### src/rtl/uart_rx.sv
// 8N1 UART receiver: two-flop line synchroniser, mid-bit sampling, and
// single-cycle valid / framing-error strobes for the last received byte.
module uart_rx #(
    parameter int unsigned CLKS_PER_BIT = 104,
    parameter int unsigned HALF_BIT     = CLKS_PER_BIT / 2
) (
    input  logic       clk,
    input  logic       PMOD4,
    input  logic       RS232_Rx,
    output logic [7:0] rx_data,
    output logic       rx_valid,
    output logic       rx_frame_err,
    output logic       rx_busy
);

    localparam int unsigned TIMER_W = 16;
    localparam int unsigned IDX_W   = 3;
    localparam logic [TIMER_W-1:0] FULL_RELOAD = TIMER_W'(CLKS_PER_BIT - 1);
    localparam logic [TIMER_W-1:0] HALF_RELOAD = TIMER_W'(HALF_BIT - 1);
    localparam logic [IDX_W-1:0]   LAST_IDX    = IDX_W'(7);

    typedef enum logic [2:0] {
        ST_BREAK,
        ST_IDLE,
        ST_START,
        ST_DATA,
        ST_STOP
    } state_e;

    logic               s1_q, rx_s_q;
    state_e             state_q, state_d;
    logic [TIMER_W-1:0] timer_q, timer_d;
    logic [IDX_W-1:0]   bit_idx_q, bit_idx_d;
    logic [7:0]         shift_q, shift_d;
    logic [7:0]         rx_data_q, rx_data_d;
    logic               rx_valid_q, rx_valid_d;
    logic               rx_frame_err_q, rx_frame_err_d;
    logic               rx_busy_q, rx_busy_d;

    // Line synchroniser; resets to the idle level.
    always_ff @(posedge clk) begin
        if (PMOD4) begin
            s1_q   <= 1'b1;
            rx_s_q <= 1'b1;
        end else begin
            s1_q   <= RS232_Rx;
            rx_s_q <= s1_q;
        end
    end

    always_ff @(posedge clk) begin
        if (PMOD4) begin
            state_q        <= ST_BREAK;
            timer_q        <= '0;
            bit_idx_q      <= '0;
            shift_q        <= '0;
            rx_data_q      <= '0;
            rx_valid_q     <= 1'b0;
            rx_frame_err_q <= 1'b0;
            rx_busy_q      <= 1'b1;
        end else begin
            state_q        <= state_d;
            timer_q        <= timer_d;
            bit_idx_q      <= bit_idx_d;
            shift_q        <= shift_d;
            rx_data_q      <= rx_data_d;
            rx_valid_q     <= rx_valid_d;
            rx_frame_err_q <= rx_frame_err_d;
            rx_busy_q      <= rx_busy_d;
        end
    end

    always_comb begin
        state_d        = state_q;
        timer_d        = timer_q;
        bit_idx_d      = bit_idx_q;
        shift_d        = shift_q;
        rx_data_d      = rx_data_q;
        rx_valid_d     = 1'b0;
        rx_frame_err_d = 1'b0;

        case (state_q)
            // Hold off until the line has been seen high, so a stuck-low line is not a start bit.
            ST_BREAK: begin
                if (rx_s_q) begin
                    state_d = ST_IDLE;
                end
            end
            ST_IDLE: begin
                if (!rx_s_q) begin
                    timer_d = HALF_RELOAD;
                    state_d = ST_START;
                end
            end
            ST_START: begin
                if (timer_q == '0) begin
                    if (rx_s_q) begin
                        state_d = ST_IDLE;
                    end else begin
                        timer_d   = FULL_RELOAD;
                        bit_idx_d = '0;
                        state_d   = ST_DATA;
                    end
                end else begin
                    timer_d = timer_q - TIMER_W'(1);
                end
            end
            ST_DATA: begin
                if (timer_q == '0) begin
                    shift_d = {rx_s_q, shift_q[7:1]};
                    timer_d = FULL_RELOAD;
                    if (bit_idx_q == LAST_IDX) begin
                        state_d = ST_STOP;
                    end else begin
                        bit_idx_d = bit_idx_q + IDX_W'(1);
                    end
                end else begin
                    timer_d = timer_q - TIMER_W'(1);
                end
            end
            // Leaves at mid stop bit so an immediately following start bit is caught.
            ST_STOP: begin
                if (timer_q == '0) begin
                    if (rx_s_q) begin
                        rx_data_d  = shift_q;
                        rx_valid_d = 1'b1;
                        state_d    = ST_IDLE;
                    end else begin
                        rx_frame_err_d = 1'b1;
                        state_d        = ST_BREAK;
                    end
                end else begin
                    timer_d = timer_q - TIMER_W'(1);
                end
            end
            default: begin
                state_d = ST_BREAK;
            end
        endcase

        rx_busy_d = (state_d != ST_IDLE);
    end

    assign rx_data      = rx_data_q;
    assign rx_valid     = rx_valid_q;
    assign rx_frame_err = rx_frame_err_q;
    assign rx_busy      = rx_busy_q;

endmodule

### config.mk
export PLATFORM = ihp-sg13g2
export DESIGN_NAME = uart_rx
export DESIGN_NICKNAME = d
export VERILOG_FILES = /design/src/rtl/uart_rx.sv
export SDC_FILE = /design/constraint.sdc
export NUM_CORES = 1
export LEC_CHECK = 0
export BUFFER_PORTS_ARGS = -buffer_cell sg13g2_buf_2
export CORE_MARGIN = 24
export CORE_UTILIZATION = 35
export DETAILED_ROUTE_END_ITERATION = 6
export GPL_TIMING_DRIVEN = 0
export PLACE_DENSITY = 0.54
export SYNTH_ARGS = -nofsm -noshare
export SYNTH_HDL_FRONTEND = slang
export SYNTH_SLANG_ARGS = --single-unit
### constraint.sdc
create_clock -name clk -period 3.32 [get_ports clk]
set_clock_uncertainty 0.05 [all_clocks]
set_input_delay 0.498 -clock clk [delete_from_list [all_inputs] [get_ports clk]]
set_output_delay 0.498 -clock clk [all_outputs]
set_load 0.005 [all_outputs]
### ihp-sg13g2_excerpts/config.mk
# From ihp-sg13g2/config.mk (excerpt)
# The design's config.mk overrides what is set with ?=.
export DONT_USE_CELLS += \
sg13g2_lgcp_1 \
sg13g2_sighold \
sg13g2_slgcp_1 \
sg13g2_dfrbp_2
export CORE_MARGIN ?= 17.5
export PLACE_DENSITY ?= 0.65
export MIN_ROUTING_LAYER    ?= Metal2
export MAX_ROUTING_LAYER    ?= Metal5
### ihp-sg13g2_excerpts/tech.lef
# From ihp-sg13g2/lef/sg13g2_tech.lef (excerpt)
LAYER Metal2
  TYPE ROUTING ;
  DIRECTION VERTICAL ;
  PITCH 0.48 ;
  WIDTH 0.20 ;
END Metal2
LAYER Metal3
  TYPE ROUTING ;
  DIRECTION HORIZONTAL ;
  PITCH 0.42 ;
  WIDTH 0.20 ;
END Metal3
LAYER Metal4
  TYPE ROUTING ;
  DIRECTION VERTICAL ;
  PITCH 0.48 ;
  WIDTH 0.20 ;
END Metal4
LAYER Metal5
  TYPE ROUTING ;
  DIRECTION HORIZONTAL ;
  PITCH 0.42 ;
  WIDTH 0.20 ;
END Metal5
# From ihp-sg13g2/lef/sg13g2_stdcell.lef (excerpt)
SITE CoreSite
  CLASS CORE ;
  SIZE 0.48 BY 3.78 ;
END CoreSite
### ihp-sg13g2_excerpts/setRC.tcl
# From ihp-sg13g2/setRC.tcl (excerpt)
# kohm/um and pF/um, for estimates until the routed wires are extracted.
set_layer_rc -layer Metal2 -resistance 2.53519E-03 -capacitance 1.69121E-04
set_layer_rc -layer Metal3 -resistance 1.54329E-03 -capacitance 1.82832E-04
set_layer_rc -layer Metal4 -resistance 6.31424E-04 -capacitance 1.66454E-04
set_layer_rc -layer Metal5 -resistance 6.84051E-04 -capacitance 8.57431E-05
set_wire_rc -signal -resistance 2.07259E-03 -capacitance 1.73072E-04
set_wire_rc -clock -resistance 2.48603E-03 -capacitance 1.44812E-04
### ihp-sg13g2_excerpts/cells.lib
/* An excerpt, not the whole library; the values are those that the flow read. It holds, for a
   selection of cell families, the type with the most instances after synthesis of the first run.
   Some cells of the worst setup path after layout of the first run are included. Some of that
   path's arcs have their delay table, in full. Other cells, attributes and tables are omitted. */
/* ihp-sg13g2/lib/sg13g2_stdcell_typ_1p20V_25C.lib */
library (sg13g2_stdcell_typ_1p20V_25C) {
  delay_model : table_lookup;
  capacitive_load_unit (1,pf);
  leakage_power_unit : "1pW";
  time_unit : "1ns";
  voltage_unit : "1V";
  nom_temperature : 25;
  nom_voltage : 1.2;
  operating_conditions (sg13g2_stdcell_typ_1p20V_25C) {
    process : 1;
    temperature : 25;
    voltage : 1.2;
  }
  lu_table_template (TIMING_DELAY_7x7ds1) {
    variable_1 : input_net_transition;
    variable_2 : total_output_net_capacitance;
  }
  cell (sg13g2_a21oi_1) {
    area : 9.072;
    cell_leakage_power : 114.477;
    pin (Y) {
      direction : "output";
      function : "!((A1*A2)+B1)";
    }
    pin (A1) {
      direction : "input";
      capacitance : 0.00301392;
      rise_capacitance : 0.00298592;
      fall_capacitance : 0.00304192;
    }
    pin (A2) {
      direction : "input";
      capacitance : 0.00304949;
      rise_capacitance : 0.00309582;
      fall_capacitance : 0.00300316;
    }
    pin (B1) {
      direction : "input";
      capacitance : 0.00287829;
      rise_capacitance : 0.0029488;
      fall_capacitance : 0.00280779;
    }
  }
  cell (sg13g2_buf_1) {
    area : 7.2576;
    pin (X) {
      direction : "output";
      function : "A";
      timing () {
        related_pin : "A";
        timing_sense : positive_unate;
        timing_type : combinational;
        cell_fall (TIMING_DELAY_7x7ds1) {
          index_1 ("0.0186, 0.0966, 0.174, 0.3294, 0.6408, 1.263, 2.5074");
          index_2 ("0.001, 0.0234, 0.039, 0.0648, 0.108, 0.18, 0.3");
          values ( \
            "0.0526983, 0.107891, 0.142774, 0.200168, 0.296146, 0.455843, 0.722237", \
            "0.0854813, 0.142136, 0.177085, 0.234525, 0.330515, 0.491617, 0.756459", \
            "0.105421, 0.163464, 0.198522, 0.256115, 0.352066, 0.511884, 0.778005", \
            "0.132725, 0.194589, 0.229552, 0.287209, 0.383192, 0.54323, 0.809102", \
            "0.16867, 0.237272, 0.27227, 0.32979, 0.425438, 0.585066, 0.851331", \
            "0.212305, 0.292907, 0.329177, 0.387075, 0.482603, 0.641712, 0.908017", \
            "0.262584, 0.362418, 0.402889, 0.463657, 0.559591, 0.719389, 0.985341" \
          );
        }
      }
    }
    pin (A) {
      direction : "input";
      capacitance : 0.00226339;
      rise_capacitance : 0.00229273;
      fall_capacitance : 0.00223405;
    }
  }
  cell (sg13g2_dfrbpq_1) {
    area : 48.9888;
    cell_leakage_power : 510.516;
    pin (Q) {
      direction : "output";
      function : "IQ";
    }
    pin (CLK) {
      direction : "input";
      capacitance : 0.00276968;
      rise_capacitance : 0.00296935;
      fall_capacitance : 0.00253673;
    }
    pin (D) {
      direction : "input";
      capacitance : 0.00141962;
      rise_capacitance : 0.00140953;
      fall_capacitance : 0.00142972;
    }
    pin (RESET_B) {
      direction : "input";
      capacitance : 0.00508666;
      rise_capacitance : 0.00509659;
      fall_capacitance : 0.00507838;
    }
    ff (IQ,IQN) {
      clear : "RESET_B'";
      clocked_on : "CLK";
      next_state : "D";
    }
  }
  cell (sg13g2_nand2_1) {
    area : 7.2576;
    cell_leakage_power : 81.2456;
    pin (Y) {
      direction : "output";
      function : "!(A*B)";
    }
    pin (A) {
      direction : "input";
      capacitance : 0.00288593;
      rise_capacitance : 0.00292764;
      fall_capacitance : 0.00284422;
    }
    pin (B) {
      direction : "input";
      capacitance : 0.00297812;
      rise_capacitance : 0.00309603;
      fall_capacitance : 0.0028602;
    }
  }
  cell (sg13g2_nor4_1) {
    area : 10.8864;
    pin (Y) {
      direction : "output";
      function : "!(A+B+C+D)";
      timing () {
        related_pin : "B";
        timing_sense : negative_unate;
        timing_type : combinational;
        cell_rise (TIMING_DELAY_7x7ds1) {
          index_1 ("0.0186, 0.0966, 0.174, 0.3294, 0.6408, 1.263, 2.5074");
          index_2 ("0.001, 0.0234, 0.039, 0.0648, 0.108, 0.18, 0.3");
          values ( \
            "0.110973, 0.377816, 0.561058, 0.863887, 1.37066, 2.21586, 3.62286", \
            "0.136035, 0.404107, 0.587948, 0.891238, 1.39861, 2.24406, 3.65119", \
            "0.152795, 0.425111, 0.609337, 0.912966, 1.42021, 2.26533, 3.6744", \
            "0.176436, 0.465207, 0.650311, 0.954239, 1.46609, 2.30749, 3.71512", \
            "0.20601, 0.536736, 0.730395, 1.03846, 1.54689, 2.39279, 3.80151", \
            "0.242056, 0.649116, 0.865109, 1.19216, 1.71385, 2.56176, 3.97013", \
            "0.303205, 0.820733, 1.07775, 1.44935, 2.01475, 2.89457, 4.31428" \
          );
        }
      }
    }
    pin (A) {
      direction : "input";
      capacitance : 0.00298675;
      rise_capacitance : 0.0029524;
      fall_capacitance : 0.00302109;
    }
    pin (B) {
      direction : "input";
      capacitance : 0.003003;
      rise_capacitance : 0.00299387;
      fall_capacitance : 0.00301212;
    }
    pin (C) {
      direction : "input";
      capacitance : 0.00297233;
      rise_capacitance : 0.00298617;
      fall_capacitance : 0.00295848;
    }
    pin (D) {
      direction : "input";
      capacitance : 0.00283259;
      rise_capacitance : 0.00292446;
      fall_capacitance : 0.00274073;
    }
  }
}
Use of the excerpt's cells after synthesis of the first run
cells by type
  library cell                   number  total area (um2)
  dfrbpq_1                       43      2106.5
  nand2_1                        37      268.5
  a21oi_1                        36      326.6
  buf_1                          11      79.8
  nor4_1                         6       65.3
  types not in the excerpt (24)  128     1309.9
  total                          261     4156.7

Cell delays on the worst setup path of the routed design of the first run
With extracted wires. A load is pins plus wire; the timer also models wire resistance, so a delay can differ from the table's value at that load.

start of the path
  kind = reg-to-reg
  clock arrival at the launching flip-flop = 0.2255 ns

arc by arc
  library cell  pins      transitions   wire delay to the input (ns)  input slew (ns)  fanout  load (pF)  arc delay (ns)  output arrival (ns)
  dfrbpq_1      CLK to Q  rise to fall  0.0000                        0.0405           7       0.0280     0.2296          0.4551
  nor4_1        B to Y    fall to rise  0.0005                        0.0915           5       0.0249     0.4199          0.8754
  and4_1        D to X    rise to rise  0.0003                        0.4564           5       0.0288     0.3439          1.2197
  a22oi_1       A1 to Y   rise to fall  0.0004                        0.1380           1       0.0043     0.1037          1.3238
  buf_4         A to X    fall to fall  0.0000                        0.0745           2       0.0066     0.0932          1.4170
  buf_1         A to X    fall to fall  0.0000                        0.0223           8       0.0412     0.1487          1.5658
  buf_4         A to X    fall to fall  0.0013                        0.1324           3       0.0209     0.1254          1.6924
  buf_1         A to X    fall to fall  0.0002                        0.0338           8       0.0461     0.1650          1.8576
  a221oi_1      B2 to Y   fall to rise  0.0006                        0.1472           1       0.0037     0.1751          2.0333

at the end point
  data arrival time = 2.0334 ns
  data required time = 3.3524 ns
  path slack = 1.3190 ns

==> results of run 1 <==
state kept, by name, indices dropped and copies added (netlist names):
register	count
bit_idx_q	3
rx_busy	1
rx_data	8
rx_frame_err	1
rx_s_q	1
rx_valid	1
s1_q	1
shift_q	8
state_q	3
timer_q	16
kinds of logic after synthesis:
logic type	Yosys count	synth area share
and+or+nand+nor	115	0.265
AOI/OAI and AO/OA	75	0.175
muxes	1	0.00437
other	1	0.00175
buffers and inverters	25	0.0441
DFF	43	0.507
xor gates and xnor gates	1	0.00349
where the power goes:
part           internal, mW  switching, mW
logic                0.0368         0.0723
registers             0.707        0.00531
clock network         0.104          0.119
cell type report:
type | count | area, um2
Fill cell | 737 | 6690
Sequential cell | 43 | 2110
Multi-Input combinational cell | 192 | 1860
Tie cell | 43 | 312
Timing Repair Buffer | 28 | 225
Clock buffer | 9 | 131
Buffer | 14 | 123
Inverter | 11 | 59.9
Clock inverter | 5 | 27.2
per-layer routing:
metal / GRT usage / up-vias / share of wire
Metal1: - / 1089 / -
Metal2: 0.111 / 909 / 0.50
Metal5: 0 / - / 0.00025
Metal3: 0.0789 / 30 / 0.49
Metal4: 0 / 2 / 0.014
per-stage QoR:
step                 util  setup WS, ns  cell area, um2  hold slack, ns
floorplan               -          1.92            4460           0.216
global placement    0.396          1.61            4570           0.220
detailed placement  0.406          1.36            4690           0.222
CTS                 0.420          1.34            4840           0.241
global route        0.420          1.17            4840           0.247
finish              0.420          1.32            4840           0.238
synth_stat cells (all sizes together) (2+ instances only):
cell type,instances
a221oi,4
or3,2
inv,11
and3,2
nand3,11
a21oi,36
nor2b,4
or4,5
nand2b,5
or2,3
a21o,5
a22oi,3
nor4,11
nor2,14
dfrbpq,43
nand4,4
nand3b,5
nand2,37
nor3,10
o21ai,27
buf,14
final timing paths:
path / start / to / slack (ns) / cells past startpoint
setup reg to reg: timer_q[12] / timer_q[12] / 1.32 / 8
hold / removal: s1_q / rx_s_q / 0.24 / 1
setup / recovery: timer_q[12] / timer_q[12] / 1.32 / 8
hold reg to reg: s1_q / rx_s_q / 0.24 / 1
critical path, stage by stage (launching register included):
cell and delay, ns:
dfrbpq_1 0.23, nor4_1 0.42, and4_1 0.34, a22oi_1 0.10, buf_4 0.09, buf_1 0.15
buf_4 0.13, buf_1 0.17, a221oi_1 0.18
==> results.json, run 1 <==
{
  "final-setup-viol-count": 0,
  "synth_top_area_cell": "dfrbpq_1",
  "yosys_register_bits": 43,
  "synth_area_mm2": 0.00416,
  "overflow": 0,
  "drt-metal2-wl_mm": 3.93,
  "start_kind": "flip-flop",
  "grt_pass1_vias": 2117,
  "numCtsBuffers": 9,
  "synth-main-ff-cell": "dfrbpq_1",
  "rows": 28,
  "cellLeakagePower_nw": 431,
  "finalCritPeriodShare": 0.603,
  "grt_pass1_wl_mm": 12.9,
  "ios": 14,
  "slew_headroom": 0.818,
  "final_cells": 345,
  "drc": 0,
  "netlist_instances": 261,
  "grt_start_max_net_pins": 9,
  "dr.pass1.iters": 4,
  "placedCellCount": 331,
  "routed_via_density": 5.88,
  "num_tap_cells": 0,
  "arrival_ns": 2.03,
  "syn_avg_cell_area_um2": 15.9,
  "first_iter_violations": 153,
  "cp_max_fo": 8,
  "most-common-layout-cells": "dfrbpq_1 (43), tiehi (43), nand2_1 (37)",
  "path_clk_slew_ns": 0.04,
  "htreeDepth": 3,
  "yosysUniqueCellTypes": 29,
  "slew_viol_final": 0,
  "antenna_cells": 0,
  "power.density_mw_per_mm2": 216,
  "synth_top_area_frac": 0.507,
  "criticalPathCategory": "reg -> reg",
  "finalHoldViolations": 0,
  "metal4_length_um": 111,
  "dpl.hpwl_mm": 5.97,
  "io_buffers": 12,
  "setup_tns_ns": 0,
  "syn_to_final_growth_pct": 16.5,
  "end_kind": "flip-flop",
  "power_mw": 1.04,
  "cts_root_buf": "buf_4",
  "synth_area_leaders": "dfrbpq_1 (51%), a21oi_1 (7.9%), nand2_1 (6.5%), o21ai_1 (5.9%), nor4_2 (2.6%)",
  "drv_cap": 0,
  "layout-drive-gt1-share": 0.0870,
  "start_util": 0.360,
  "core_mm2": 0.0115,
  "cts-hold-fix-buffers": 0,
  "crit_required_ns": 3.35,
  "outcome": "finished, final reports clean",
  "clk_latency_ns": 0.24,
  "cts_setup_buffers": 0,
  "gp_congestion": 0.442,
  "peakVddDrop_mv": 3.50,
  "post_cts_resized": 0,
  "wl_per_cell_um": 22.9,
  "worstMarginPinSlew_ns": 0.456,
  "die_h_um": 157,
  "die_w_um": 157,
  "final_nets": 345,
  "drt_wl_total_mm": 7.91,
  "seq_area_frac_synth": 0.507,
  "metal3_wirelength_mm": 3.86,
  "drv_fanout": 0,
  "antenna_found_initial": 0,
  "cts_tree": "done",
  "synth_warnings": 1,
  "fin_crit_ns": 2.00,
  "ant_nets": 0,
  "hp-class": "reg -> reg",
  "num_vias": 2030,
  "clock_sinks": 43,
  "cts_buffer_depth": 2,
  "fmax_mhz": 500,
  "die-area_mm2": 0.0246,
  "rsz0062_at_grt": "no",
  "track_usage": 0.0467
}
(Power assumes the default switching activity.)
==> run 2: changes to the inputs <==
--- a/config.mk
+++ b/config.mk
@@ -5,12 +5,13 @@
 export SDC_FILE = /design/constraint.sdc
 export NUM_CORES = 1
 export LEC_CHECK = 0
+export ABC_AREA = 1
 export BUFFER_PORTS_ARGS = -buffer_cell sg13g2_buf_2
 export CORE_MARGIN = 24
 export CORE_UTILIZATION = 35
 export DETAILED_ROUTE_END_ITERATION = 6
 export GPL_TIMING_DRIVEN = 0
-export PLACE_DENSITY = 0.54
+export PLACE_DENSITY = 0.56
 export SYNTH_ARGS = -nofsm -noshare
 export SYNTH_HDL_FRONTEND = slang
 export SYNTH_SLANG_ARGS = --single-unit
==> constraint.sdc (replaced) <==
create_clock -name clk -period 1.7 [get_ports clk]
set_clock_uncertainty 0.05 [all_clocks]
set_input_delay 0.255 -clock clk [delete_from_list [all_inputs] [get_ports clk]]
set_output_delay 0.255 -clock clk [all_outputs]
set_load 0.005 [all_outputs]
==> results.json, run 2 <==
{
  "arrival_ns": 1.60,
  "seq_area_frac_synth": 0.519,
  "numCtsBuffers": 9,
  "power_mw": 2.93,
  "rr_worst_depth": 12,
  "antenna_found_initial": 0,
  "drc": 0,
  "io_buffers": 13,
  "yosys_register_bits": 43,
  "ios": 14,
  "slew_headroom": 0.869,
  "rows": 27,
  "cts_tree": "done",
  "track_usage": 0.0405,
  "syn_avg_cell_area_um2": 14.6,
  "layout-drive-gt1-share": 0.113,
  "path_clk_slew_ns": 0.05,
  "num_vias": 1900,
  "final_util": 0.441,
  "hp-class": "in -> reg",
  "outcome": "finished, final reports clean",
  "overflow": 0,
  "hold_end": "s1_q",
  "power.density_mw_per_mm2": 604,
  "clock_sinks": 43,
  "start_kind": "flip-flop",
  "first_iter_violations": 134,
  "largest_reg_flops": 16,
  "most-common-layout-cells": "nor2_1 (51), nand2_1 (45), dfrbpq_1 (43), tiehi (43), inv_1 (39)",
  "synth_warnings": 1,
  "start_util": 0.370,
  "yosysUniqueCellTypes": 26,
  "num_tap_cells": 0,
  "reg2reg_to": "timer_q[2]",
  "synth.top_cells.by_count": "nor2_1 (51), nand2_1 (46), dfrbpq_1 (43), inv_1 (34), a21oi_1 (32)",
  "setup_tns_ns": 0,
  "synth_top_area_cell": "dfrbpq_1",
  "grt_start_max_net_pins": 9,
  "worstMarginPinSlew_ns": 0.329,
  "fmax_mhz": 649,
  "die_w_um": 156,
  "synth_top_area_frac": 0.519,
  "crit_required_ns": 1.76,
  "criticalPathCategory": "reg -> reg",
  "peakVddDrop_mv": 4.36,
  "finalHoldViolations": 0,
  "synth_area_mm2": 0.00406,
  "wl_per_cell_um": 18.2,
  "slew_viol_final": 0,
  "synth_area_leaders": "dfrbpq_1 (52%), nor2_1 (9.1%), nand2_1 (8.2%), a21oi_1 (7.1%), inv_1 (4.6%)",
  "clk_latency_ns": 0.23,
  "worstHoldStart": "RS232_Rx",
  "final_common_cell": "nor2_1",
  "cts_root_buf": "buf_4",
  "drt_wl_total_mm": 6.77,
  "antenna_cells": 0,
  "final_nets": 373,
  "cts_buffer_depth": 2,
  "synth-main-ff-cell": "dfrbpq_1",
  "die_h_um": 156,
  "drv_fanout": 0,
  "final-setup-viol-count": 0,
  "fillerInstances": 717,
  "ant_nets": 0,
  "cellLeakagePower_nw": 393,
  "top_register": "timer_q",
  "end_kind": "flip-flop",
  "reg2reg_setup_slack_ns": 0.16,
  "gp_congestion": 0.489,
  "dr.pass1.iters": 4,
  "routed_via_density": 5.09,
  "r2r-start": "timer_q[0]",
  "cts-hold-fix-buffers": 0,
  "htreeDepth": 3,
  "dpl.hpwl_mm": 5.03,
  "synth.most_common_cell": "nor2_1",
  "die-area_mm2": 0.0242,
  "grt_pass1_wl_mm": 10.9,
  "grt_pass1_vias": 1838,
  "drv_cap": 0,
  "syn_to_final_growth_pct": 19.3,
  "fin_crit_ns": 1.54,
  "finalCritPeriodShare": 0.907,
  "core_mm2": 0.0110,
  "min_path_cells": 2,
  "cp_max_fo": 8,
  "netlist_instances": 279
}
==> run 2: cell families (layout without fill, tap and decap cells) <==
logic type             after synthesis  after routing  synth area share
buffers and inverters               45             97            0.0822
flip-flops                          43             43             0.519
AND/OR/NAND/NOR                    140            140             0.279
other                                1             43           0.00179
AO/OA/AOI/OAI                       45             45             0.101
XOR/XNOR                             5              5            0.0179
==> run 2: power by group <==
group	switching [mW]	internal, mW
sequential	0.0463	1.53
clock	0.234	0.203
combinational	0.517	0.394
==> run 2: routing by layer <==
metal / GRT usage / wire [um]
Metal3: 0.0682 / 3180
Metal5: 0 / 0
Metal4: 0 / 102
Metal2: 0.0970 / 3490
==> run 2: worst max-delay path, stage by stage, from the launching register on <==
cell	delay, ns
dfrbpq_1	0.21
nor2_2	0.08
nand3_1	0.08
buf_4	0.11
nor3_2	0.10
nand3_1	0.15
nor2b_2	0.12
nand2_1	0.08
nand2_2	0.07
buf_8	0.09
buf_2	0.13
nand2_1	0.07
a21oi_1	0.07
==> run 2: timing repair <==
action,in CTS,in global routing
pin swaps,1,4
setup endpoints to repair,31,35
resized for setup,3,4
setup buffers,4,12
==> run 2: how the worst max path moves through the flow <==
| stage | endpoint | slack (ns) | from |
|---|---|---|---|
| after floorplan | timer_q[0] | 0.25 | timer_q[0] |
| after detailed placement | timer_q[14] | -0.18 | timer_q[0] |
| after CTS | timer_q[0] | 0.005 | timer_q[0] |
| after global routing | rx_data[6] | -0.005 | timer_q[0] |
| after global placement | shift_q[6] | -0.02 | timer_q[0] |
| final | timer_q[2] | 0.16 | timer_q[0] |
==> run 2: through the flow <==
| step | setup WS [ns] | hold slack [ns] | std cells | area (um2) |
|---|---|---|---|---|
| 3_3_place_gp | -0.0245 | 0.205 | 334 | 4480 |
| 5_1_grt | -0.00478 | 0.106 | 373 | 4840 |
| 6_report | 0.158 | 0.128 | 373 | 4840 |
| 3_5_place_dp | -0.179 | 0.208 | 343 | 4550 |
| 4_1_cts | 0.00496 | 0.117 | 361 | 4740 |
| 2_1_floorplan | 0.250 | 0.203 | 321 | 4370 |
==> run 2: area by class of cell <==
cell class / instances / area [um2] / share of cell area
Buffer: 9 / 134 / 0.0277
Clock buffer: 9 / 131 / 0.0270
Clock inverter: 5 / 27.2 / 0.00562
Inverter: 36 / 200 / 0.0412
Multi-Input combinational cell: 190 / 1620 / 0.334
Sequential cell: 43 / 2110 / 0.435
Tie cell: 43 / 312 / 0.0644
Timing Repair Buffer: 38 / 316 / 0.0652
==> run 3: changes to the inputs <==
--- a/config.mk
+++ b/config.mk
@@ -12,6 +12,7 @@
 export DETAILED_ROUTE_END_ITERATION = 6
 export GPL_TIMING_DRIVEN = 0
 export PLACE_DENSITY = 0.56
+export REMOVE_ABC_BUFFERS = 1
 export SYNTH_ARGS = -nofsm -noshare
 export SYNTH_HDL_FRONTEND = slang
 export SYNTH_SLANG_ARGS = --single-unit
==> results.json, run 3 (same netlist as run 2, synthesis figures left out) <==
{
  "outcome": "finished, final reports clean",
  "pwr-share-seq": 0.548,
  "core_mm2": 0.0110,
  "cp_max_fo": 8,
  "cellLeakagePower_nw": 399,
  "drt_wl_total_mm": 6.66,
  "drt-metal2-wl_mm": 3.62,
  "die_h_um": 156,
  "rr_worst_depth": 11,
  "fin_area_mm2": 0.00477,
  "rsz0062_at_grt": "yes",
  "power.share.clock": 0.152,
  "slew_headroom": 0.869,
  "dr.pass1.iters": 4,
  "largest_reg_flops": 16,
  "grt_pass1_wl_mm": 10.9,
  "combPwrFrac": 0.299,
  "cts_root_buf": "buf_4",
  "drv_fanout": 0,
  "overflow": 0,
  "fmax_mhz": 641,
  "metal3_wirelength_mm": 2.95,
  "io_buffers": 13,
  "rows": 27,
  "final_common_cell": "nor2_1",
  "clock_sinks": 43,
  "slew_viol_final": 0,
  "worstMarginPinSlew_ns": 0.328,
  "switching_share": 0.276,
  "place_area_mm2": 0.00447,
  "wl_per_cell_um": 18.3,
  "grt_pass1_vias": 1880,
  "first_iter_violations": 75,
  "fin_crit_ns": 1.56,
  "routed_via_density": 5.10,
  "finalCritPeriodShare": 0.917,
  "cts_buffer_depth": 2,
  "arrival_ns": 1.60,
  "metal4_length_um": 91,
  "criticalPathCategory": "reg -> reg",
  "p_int_mw": 2.09,
  "ant_nets": 0,
  "die-area_mm2": 0.0242,
  "peakVddDrop_mv": 4.30,
  "end_kind": "flip-flop",
  "critPathSlowestCell": "dfrbpq_1",
  "num_vias": 1863,
  "antenna_found_initial": 0,
  "hp-class": "in -> reg",
  "antenna_cells": 0,
  "grt_start_max_net_pins": 9,
  "layout-drive-gt1-share": 0.118,
  "final_util": 0.435,
  "start_util": 0.370,
  "fillerInstances": 705,
  "setup_slack_ns": 0.141,
  "num_tap_cells": 0,
  "setup_tns_ns": 0,
  "syn_to_final_growth_pct": 17.5,
  "power.density_mw_per_mm2": 604,
  "gp_congestion": 0.465,
  "drv_cap": 0,
  "path_cells": "nor2_2, nand3_1, nor3_2, nand3_1, nor2b_2, buf_2, nand3_1, buf_8, inv_4, nor2_1, nor3_1",
  "start_kind": "flip-flop",
  "power_mw": 2.88,
  "crit_required_ns": 1.74,
  "top_register": "timer_q",
  "die_w_um": 156,
  "numCtsBuffers": 9,
  "path_clk_slew_ns": 0.04,
  "finalHoldViolations": 0,
  "final-setup-viol-count": 0,
  "cts_tree": "done",
  "htreeDepth": 3,
  "pre_cts_ws_ns": -0.587,
  "most-common-layout-cells": "nor2_1 (50), nand2_1 (44), dfrbpq_1 (43), tiehi (43), inv_1 (39)",
  "cpMostUsedCell": "nand3_1",
  "track_usage": 0.0404,
  "drc": 0,
  "ios": 14,
  "p_sw_uw": 794,
  "clk_latency_ns": 0.23,
  "final_nets": 365,
  "critPathMaxStageDelay_ns": 0.21,
  "min_path_cells": 2,
  "dpl.hpwl_mm": 4.90
}
run 3: changes by cell type in the layout (fill, tap and decap cells not counted):
cell and delta:
buf_1 -5, buf_2 +2, buf_4 -4, dlygate4sd2_1 -1
inv_2 -1, inv_4 +1, nand2_1 -1, nand2_2 +1
nor2_1 -1, nor2_2 +1, nor3_1 -1, nor3_2 +1
run 3: metal layers:
| layer | share of wire | GRT usage |
|---|---|---|
| Metal3 | 0.44 | 0.0682 |
| Metal4 | 0.014 | 0 |
| Metal5 | 0 | 0 |
| Metal2 | 0.54 | 0.0963 |
run 3: final cells by class:
class | instances | area, um2 | area share
Timing Repair Buffer | 39 | 359 | 0.0753
Clock inverter | 5 | 27.2 | 0.00571
Tie cell | 43 | 312 | 0.0654
Inverter | 36 | 203 | 0.0426
Sequential cell | 43 | 2110 | 0.442
Multi-Input combinational cell | 190 | 1630 | 0.342
Clock buffer | 9 | 131 | 0.0274
run 3: power groups by stage:
| stage | Clock [mW] | Sequential (mW) | Combinational [mW] |
|---|---|---|---|
| after floorplan | 0 | 1.59 | 0.552 |
| after global routing | 0.497 | 1.59 | 0.980 |
| after CTS | 0.458 | 1.58 | 0.829 |
| after global placement | 0 | 1.59 | 0.714 |
| after detailed placement | 0 | 1.60 | 0.743 |
| final | 0.439 | 1.58 | 0.863 |
run 3: per-stage QoR:
stage | std cells | hold WS (ns)
3_5_place_dp | 341 | 0.208
6_report | 365 | 0.130
2_1_floorplan | 312 | 0.203
4_1_cts | 363 | 0.121
3_3_place_gp | 325 | 0.205
5_1_grt | 365 | 0.103
run 3: critical path, delay by kind of cell (launching register included):
kind,cells,cell delay [ns]
simple gates,8,0.89
buf+inv,3,0.29
flops,1,0.21
run 3: what timing repair did:
| action | in CTS | in global routing |
|---|---|---|
| hold buffers | 0 | 0 |
| pin swaps | 5 | 3 |
| setup endpoints to repair | 39 | 32 |
| setup buffers | 8 | 3 |
| resized for setup | 5 | 14 |
run 3: final timing paths:
kind | from | endpoint | slack, ns
max reg2reg | timer_q[0] | rx_data[5] | 0.14
min reg2reg | s1_q | rx_s_q | 0.22
min | RS232_Rx | s1_q | 0.13
max | timer_q[0] | rx_data[5] | 0.14
